[src/rtl/seg_mux_drv.sv]
// Time-multiplexed 7-segment scanner with frame-synchronous double buffering.
// Optional leading-zero blanking: define SEGMUX_LZB_EN.
module seg_mux_drv #(
   parameter int DIGITS    = 8,
   parameter int DWELL     = 1024,
   parameter int BLANK     = 16,
   parameter bit DRAIN_ACT = 1'b1,
   parameter bit SEG_ACT   = 1'b1
) (
   input  logic                  CLK,
   input  logic                  nRST,
   input  logic                  OE,
   input  logic                  LOAD,
   input  logic [4*DIGITS-1:0]   data,
   input  logic [DIGITS-1:0]     dots,
   output logic [DIGITS-1:0]     drains,
   output logic [7:0]            leds,
   output logic                  frame
);
   localparam int CW = (DWELL > 1) ? $clog2(DWELL) : 1;
   localparam int IW = (DIGITS > 1) ? $clog2(DIGITS) : 1;

   localparam logic [DIGITS-1:0] DRN_OFF = {DIGITS{~DRAIN_ACT}};
   localparam logic [7:0]        SEG_OFF = {8{~SEG_ACT}};

   logic [CW-1:0]          cnt;
   logic [IW-1:0]          idx;
   logic [4*DIGITS-1:0]    stg_data, dsp_data;
   logic [DIGITS-1:0]      stg_dots, dsp_dots;

   logic [3:0]             nib;
   logic                   dp;
   logic                   lz_sel;
   logic [6:0]             seg_on;
   logic [DIGITS-1:0]      onehot;
   logic                   slot_end, frame_start;

   function automatic logic [6:0] font(input logic [3:0] n);
      case (n)
         4'h0: font = 7'h3F;  4'h1: font = 7'h06;  4'h2: font = 7'h5B;  4'h3: font = 7'h4F;
         4'h4: font = 7'h66;  4'h5: font = 7'h6D;  4'h6: font = 7'h7D;  4'h7: font = 7'h07;
         4'h8: font = 7'h7F;  4'h9: font = 7'h6F;  4'hA: font = 7'h77;  4'hB: font = 7'h7C;
         4'hC: font = 7'h39;  4'hD: font = 7'h5E;  4'hE: font = 7'h79;  default: font = 7'h71;
      endcase
   endfunction

`ifdef SEGMUX_LZB_EN
   // lz[d]: nibble d and every nibble above it are zero; digit 0 always shown
   logic [DIGITS-1:0] lz;
   assign lz[0] = 1'b0;
   for (genvar d = 1; d < DIGITS; d++) begin : g_lz
      assign lz[d] = (dsp_data[4*DIGITS-1:4*d] == '0);
   end
`endif

   always_comb begin
      nib    = 4'h0;
      dp     = 1'b0;
      lz_sel = 1'b0;
      for (int d = 0; d < DIGITS; d++) begin
         if (idx == IW'(d)) begin
            nib = dsp_data[4*d +: 4];
            dp  = dsp_dots[d];
`ifdef SEGMUX_LZB_EN
            lz_sel = lz[d];
`endif
         end
      end
      seg_on = lz_sel ? 7'h00 : font(nib);
   end

   assign onehot      = DIGITS'(1) << idx;
   assign slot_end    = (cnt == CW'(DWELL - 1));
   assign frame_start = (cnt == '0) && (idx == '0);

   always_ff @(posedge CLK or negedge nRST) begin
      if (!nRST) begin
         cnt      <= '0;
         idx      <= '0;
         stg_data <= '0;
         stg_dots <= '0;
         dsp_data <= '0;
         dsp_dots <= '0;
         drains   <= DRN_OFF;
         leds     <= SEG_OFF;
         frame    <= 1'b0;
      end else begin
         if (LOAD) begin
            stg_data <= data;
            stg_dots <= dots;
         end
         if (OE) begin
            frame <= frame_start;
            // commit uses the pre-edge staging value, so a same-edge LOAD waits a frame
            if (frame_start) begin
               dsp_data <= stg_data;
               dsp_dots <= stg_dots;
            end
            if (slot_end) begin
               cnt <= '0;
               idx <= (idx == IW'(DIGITS - 1)) ? '0 : idx + 1'b1;
            end else begin
               cnt <= cnt + 1'b1;
            end
            if (cnt < CW'(BLANK)) begin
               drains <= DRN_OFF;
               leds   <= SEG_OFF;
            end else begin
               drains <= onehot ^ DRN_OFF;
               leds   <= {dp, seg_on} ^ SEG_OFF;
            end
         end else begin
            cnt    <= '0;
            idx    <= '0;
            drains <= DRN_OFF;
            leds   <= SEG_OFF;
            frame  <= 1'b0;
         end
      end
   end
endmodule
[config.mk]
export PLATFORM = ihp-sg13g2
export DESIGN_NAME = seg_mux_drv
export DESIGN_NICKNAME = d
export VERILOG_FILES = /design/src/rtl/seg_mux_drv.sv
export SDC_FILE = /design/constraint.sdc
export NUM_CORES = 1
export LEC_CHECK = 0
export ABC_AREA = 1
export BUFFER_PORTS_ARGS = -buffer_cell sg13g2_buf_4
export CAP_MARGIN = 0
export CORE_ASPECT_RATIO = 1.4
export CORE_MARGIN = 20
export CORE_UTILIZATION = 50
export DETAILED_ROUTE_END_ITERATION = 8
export PLACE_DENSITY = 0.72
export SETUP_SLACK_MARGIN = 0.4
export SLEW_MARGIN = 15
export SYNTH_ARGS = -nofsm -noshare
export SYNTH_HDL_FRONTEND = slang
export SYNTH_SLANG_ARGS = --single-unit
[constraint.sdc]
create_clock -name CLK -period 1.9 [get_ports CLK]
set_input_delay 0.475 -clock CLK [delete_from_list [all_inputs] [get_ports CLK]]
set_output_delay 0.475 -clock CLK [all_outputs]
set_load 0.01 [all_outputs]
==> impl_metrics.env, run 1 <==
export IMPL_fmax_ghz=0.717
export IMPL_grt_pass1_vias=4033
export IMPL_clock_skew_ps=18.8
export IMPL_crit_type="flip-flop to flip-flop"
export IMPL_clk_pin_slew_ps=30
export IMPL_reg2reg_depth=11
export IMPL_worstReg2RegStart="idx[1]"
export IMPL_tightest_slew_ps=309
export IMPL_setup_tns_ps=0
export IMPL_cp_start_kind="flip-flop"
export IMPL_h_tree_depth=4
export IMPL_violations="fanout limit"
export IMPL_nWellTaps=0
export IMPL_dpl_cell_count=694
export IMPL_diodes=0
export IMPL_holdBufCountCts=0
export IMPL_drv_fanout=1
export IMPL_wl_per_cell_um=22.1
export IMPL_io_pins=61
export IMPL_end_kind="flip-flop"
export IMPL_synth_cell_types=26
export IMPL_drc=0
export IMPL_clk_latency_ps=310
export IMPL_syn_nets=647
export IMPL_io_buffers=60
export IMPL_vias=4137
export IMPL_nets=765
export IMPL_routabilityCongestion=0.506
export IMPL_power_density_mw_per_mm2=529
export IMPL_rsz0062_at_grt="yes"
export IMPL_die_area_mm2=0.0318
export IMPL_vias_per_cell=5.74
export IMPL_grt_pass1_wl_um=25300
export IMPL_grt_max_degree=17
export IMPL_ys_seq_elements=110
export IMPL_timing_rr_end="leds[2]"
export IMPL_wl_metal2_um=8670
export IMPL_placeableCoreArea_mm2=0.0184
export IMPL_ir_worst_vdd_mv=19.5
export IMPL_first_iter_violations=251
export IMPL_row_count=42
export IMPL_maxCapViolations=0
export IMPL_cts_made_buffers=17
export IMPL_hold_class="flip-flop to flip-flop"
export IMPL_r2r_slack_ps=500
export IMPL_dr_wl_metal3_um=6280
export IMPL_clk_path_buf_depth=2
export IMPL_leakagePower_nw=517
export IMPL_dr_pass1_iters=4
export IMPL_stdcell_count=721
export IMPL_grt_ovfl_total=0
export IMPL_cp_arrival_ps=1570
export IMPL_slew_viol_final=0
export IMPL_synth_area_mm2=0.00952
export IMPL_cts_tree="done"
export IMPL_antenna_found_initial=0
export IMPL_final_cell_mix="nand2_1 (140), dfrbpq_1 (109), o21ai_1 (82)"
export IMPL_syn_avg_cell_area_um2=15.8
export IMPL_cp_required_ps=2080
export IMPL_layout_drive_gt1_share_pct=17.1
export IMPL_period_needed_ps=1400
export IMPL_setup_viol=0
export IMPL_fin_crit_sh_pct=73.4
export IMPL_crit_fanout=7
export IMPL_crit_start="idx[1]"
export IMPL_finalHoldViolations=0
export IMPL_cts_root_buf="buf_8"
export IMPL_grt_usage_pct=7.04
export IMPL_status="finished with violations"
export IMPL_metal4WireLength_um=943
export IMPL_die_w_um=157
export IMPL_max_slew_margin_pct=87.7
export IMPL_synth_seq_area_share_pct=56.6
export IMPL_ant_nets=0
export IMPL_endpoint="leds[2]"
export IMPL_cts_sinks=110
export IMPL_drt_total_wl_um=15900
export IMPL_initial_utilization_pct=51.6
export IMPL_syn_inst=603
export IMPL_synth_warnings=1
export IMPL_die_h_um=203
export IMPL_area_growth_syn_to_layout_pct=18.7
export IMPL_layout_commonest_cell="nand2_1"
export IMPL_post_dp_hpwl_um=12600
-- worst min path at each step --
stage,from,to,cells after the start
after detailed placement,cnt[0],cnt[0],1
final,cnt[0],cnt[0],1
after floorplan,cnt[0],cnt[0],1
after CTS,cnt[0],cnt[0],1
after global routing,stg_dots[7],stg_dots[7],2
after global placement,cnt[0],cnt[0],1
-- through the flow --
step	hold slack [ps]	instance area (um^2)	setup slack (ps)	utilization [%]	total power [mW]
after floorplan	259	9520	702	-	3.90
after global placement	271	10500	434	56.7	4.08
after detailed placement	281	10500	378	56.7	4.11
after CTS	290	11200	438	60.8	6.00
after global routing	308	11300	382	61.2	6.17
final	288	11300	505	61.2	5.97
-- metal layers --
layer / track usage, % / share of wire, %
Metal5: 0 / 0.15
Metal4: 0.324 / 5.9
Metal3: 10.0 / 39
Metal2: 18.8 / 54
-- cell type report --
cell class / count / area [um^2]
repair buffers: 131 / 1430
fillers: 970 / 7150
clock buffers: 17 / 749
flip-flops and latches: 110 / 5390
inverters: 66 / 365
clock inverters: 2 / 10.9
multi-input cells: 395 / 3350
-- flip-flops by register name (all words and copies together), names as in the netlist --
name and count:
cnt 10, drains 8, dsp_data 32, dsp_dots 8, frame 1, idx 3, leds 8, stg_data 32
stg_dots 8
-- cell usage after synthesis, drive strengths merged --
cell | count | area share, %
nand2 | 155 | 12
a21oi | 6 | 0.63
and3 | 1 | 0.13
nand3 | 30 | 2.9
buf | 32 | 4.4
a22oi | 2 | 0.23
nor4 | 2 | 0.34
nand4 | 3 | 0.34
nor2 | 61 | 5.0
xnor2 | 1 | 0.15
inv | 66 | 3.8
dfrbpq | 110 | 57
and2 | 1 | 0.095
o21ai | 82 | 7.8
nor3 | 22 | 2.4
nor2b | 29 | 2.8
-- kinds of logic (layout without fill, tap and decap cells) --
family / after synthesis / after routing / share of synthesized area, %
AND/OR/NAND/NOR: 304 / 304 / 26.4
AO/OA/AOI/OAI: 90 / 90 / 8.67
XOR/XNOR: 1 / 1 / 0.152
buffers and inverters: 98 / 216 / 8.20
flip-flops: 110 / 110 / 56.6
-- where the power goes --
group,switching (mW),internal [mW]
clock network,0.617,1.26
registers,0.109,3.45
logic,0.289,0.237
total,1.02,4.95
-- critical path, stage by stage, from the launching register on --
cell	delay (ps)
dfrbpq_1	260
buf_1	160
inv_2	60
nor2_1	200
nand3_1	110
nand2_1	60
nor2_1	40
nand2_2	80
buf_1	90
nand3_1	80
nand2_1	50
a21oi_1	70
-- timing repair --
action	in CTS	in global routing
resized for setup	0	5
endpoints found under the setup margin	0	33
setup buffers	0	8
hold endpoints to repair	0	0
No activity file was read; power rests on OpenSTA's default activity.
==> run 2: changes to the inputs <==
--- a/config.mk
+++ b/config.mk
@@ -12,7 +12,7 @@
 export CORE_MARGIN = 20
 export CORE_UTILIZATION = 50
 export DETAILED_ROUTE_END_ITERATION = 8
-export PLACE_DENSITY = 0.72
+export PLACE_DENSITY = 0.75
 export SETUP_SLACK_MARGIN = 0.4
 export SLEW_MARGIN = 15
 export SYNTH_ARGS = -nofsm -noshare
==> constraint.sdc (replaced) <==
create_clock -name CLK -period 1.2 [get_ports CLK]
set_input_delay 0.3 -clock CLK [delete_from_list [all_inputs] [get_ports CLK]]
set_output_delay 0.3 -clock CLK [all_outputs]
set_load 0.01 [all_outputs]
==> impl_metrics.env, run 2 (synthesized netlist as in run 1, its figures left out) <==
export IMPL_drc=0
export IMPL_die_area_mm2=0.0318
export IMPL_switchingPower_mw=1.78
export IMPL_rsz0062_at_grt="yes"
export IMPL_placed_area_mm2=0.0108
export IMPL_clk_latency_ps=300
export IMPL_post_dp_hpwl_um=13200
export IMPL_diodes=0
export IMPL_initial_utilization_pct=51.6
export IMPL_reg2reg_depth=14
export IMPL_placeableCoreArea_mm2=0.0184
export IMPL_grt_ovfl_total=0
export IMPL_p_seq_share_pct=57.1
export IMPL_antenna_found_initial=0
export IMPL_fillers=746
export IMPL_tightest_slew_ps=236
export IMPL_routabilityCongestion=0.523
export IMPL_cp_start_kind="flip-flop"
export IMPL_holdWs_ps=161
export IMPL_cts_tree="done"
export IMPL_ant_nets=0
export IMPL_p_comb_share_pct=11.3
export IMPL_cts_made_buffers=17
export IMPL_crit_fanout=3
export IMPL_fmax_ghz=0.765
export IMPL_violations="fanout limit, setup timing"
export IMPL_multi_input_area_mm2=0.00359
export IMPL_layout_commonest_cell="nand2_1"
export IMPL_row_count=42
export IMPL_dr_pass1_iters=5
export IMPL_clk_path_buf_depth=2
export IMPL_clock_skew_ps=12.1
export IMPL_cts_root_buf="buf_8"
export IMPL_fin_crit_sh_pct=109
export IMPL_nets=830
export IMPL_finalInstanceArea_mm2=0.0131
export IMPL_layout_drive_gt1_share_pct=33.3
export IMPL_fin_util_pct=71.1
export IMPL_slowest_delay_ps=200
export IMPL_grt_pass1_vias=4400
export IMPL_nWellTaps=0
export IMPL_top_regs="dsp_data (32), stg_data (32), cnt (10)"
export IMPL_cp_num_buf_inv=11
export IMPL_cp_required_ps=1380
export IMPL_cpMaxStageDelayCell="dfrbpq_2"
export IMPL_crit_type="flip-flop to flip-flop"
export IMPL_die_h_um=203
export IMPL_timing_rr_end="cnt[3]"
export IMPL_ir_worst_vdd_mv=34.6
export IMPL_cts_sinks=110
export IMPL_end_kind="flip-flop"
export IMPL_p_clk_share_pct=31.7
export IMPL_slew_viol_final=0
export IMPL_drv_fanout=1
export IMPL_seqCellArea_mm2=0.00542
export IMPL_vias_per_cell=6.05
export IMPL_path_cells="nand3_1, buf_4, buf_8, buf_8, buf_1, buf_1, buf_1, buf_2, buf_2, buf_1, buf_1, inv_2, nor2_2, nor3_2"
export IMPL_io_buffers=60
export IMPL_grt_max_degree=17
export IMPL_grt_usage_pct=7.88
export IMPL_worstReg2RegStart="cnt[0]"
export IMPL_hold_class="input pin to flip-flop"
export IMPL_period_needed_ps=1310
export IMPL_hold_end="stg_dots[6]"
export IMPL_die_w_um=157
export IMPL_fin_ws_ps=-108
export IMPL_swShare_pct=17.9
export IMPL_r2r_slack_ps=-110
export IMPL_drt_total_wl_um=20000
export IMPL_status="finished with violations"
export IMPL_clk_pin_slew_ps=30
export IMPL_cp_arrival_ps=1480
export IMPL_grt_pass1_wl_um=28400
export IMPL_wl_per_cell_um=25.0
export IMPL_hp_start="dots[6]"
export IMPL_cp_top_family="buffers and inverters"
export IMPL_maxCapViolations=0
export IMPL_finalHoldViolations=0
export IMPL_leakagePower_nw=468
export IMPL_vias=4835
export IMPL_p_int_mw=8.17
export IMPL_power_density_mw_per_mm2=759
export IMPL_max_slew_margin_pct=90.6
export IMPL_final_cell_mix="nand2_1 (107), dfrbpq_1 (92), o21ai_1 (82)"
export IMPL_whs_path_depth=3
export IMPL_area_growth_syn_to_layout_pct=37.8
export IMPL_io_pins=61
export IMPL_first_iter_violations=305
export IMPL_critPathMostFrequentCell="buf_1"
export IMPL_setup_viol=40
export IMPL_h_tree_depth=4
run 2: routing by layer:
layer	global-route usage, %	part of all wire, %	routed length [um]	up-vias
Metal1	-	-	-	2393
Metal2	21.2	51	10200	2144
Metal3	10.7	37	7310	282
Metal4	0.802	12	2330	16
Metal5	0	0.46	92	-
run 2: worst max path at each step:
stage,cells after the start,from,end
floorplan,13,idx[0],leds[0]
global placement,10,idx[1],leds[6]
detailed placement,12,idx[1],leds[0]
CTS,12,idx[0],leds[0]
global route,10,idx[0],leds[5]
finish,14,cnt[0],cnt[3]
run 2: power by group through the flow:
stage	combinational, mW	sequential, mW	clock [mW]
finish	1.12	5.68	3.15
detailed placement	0.866	5.69	0
CTS	1.01	5.66	3.19
global placement	0.832	5.68	0
global route	1.22	5.70	3.34
floorplan	0.572	5.61	0
run 2: area by class of cell:
class / instances / area share [%]
flip-flops and latches: 110 / 41.3
multi-input cells: 395 / 27.4
repair buffers: 196 / 21.8
clock buffers: 30 / 6.43
inverters: 66 / 2.95
clock inverters: 2 / 0.0830
run 2: worst reg2reg max path, stage by stage (launching register included):
cell	delay, ps
dfrbpq_2	200
nand3_1	100
buf_4	110
buf_8	80
buf_8	70
buf_1	60
buf_1	60
buf_1	60
buf_2	70
buf_2	70
buf_1	60
buf_1	80
inv_2	50
nor2_2	40
nor3_2	80
run 2: stage by stage:
step	setup TNS (ps)	std cells	power [mW]	setup WS, ps
after global placement	-63.5	713	6.51	-19.3
after floorplan	0	603	6.18	150
final	-1190	799	9.95	-108
after CTS	0	781	9.86	38.9
after global routing	-5040	799	10.3	-199
after detailed placement	-265	713	6.55	-53.7
run 2: timing repair:
| action | CTS | global route |
|---|---|---|
| setup endpoints to repair | 82 | 85 |
| setup buffers | 36 | 18 |
| gates resized for setup | 86 | 80 |
| hold buffers | 0 | 0 |
| pin swaps | 22 | 37 |
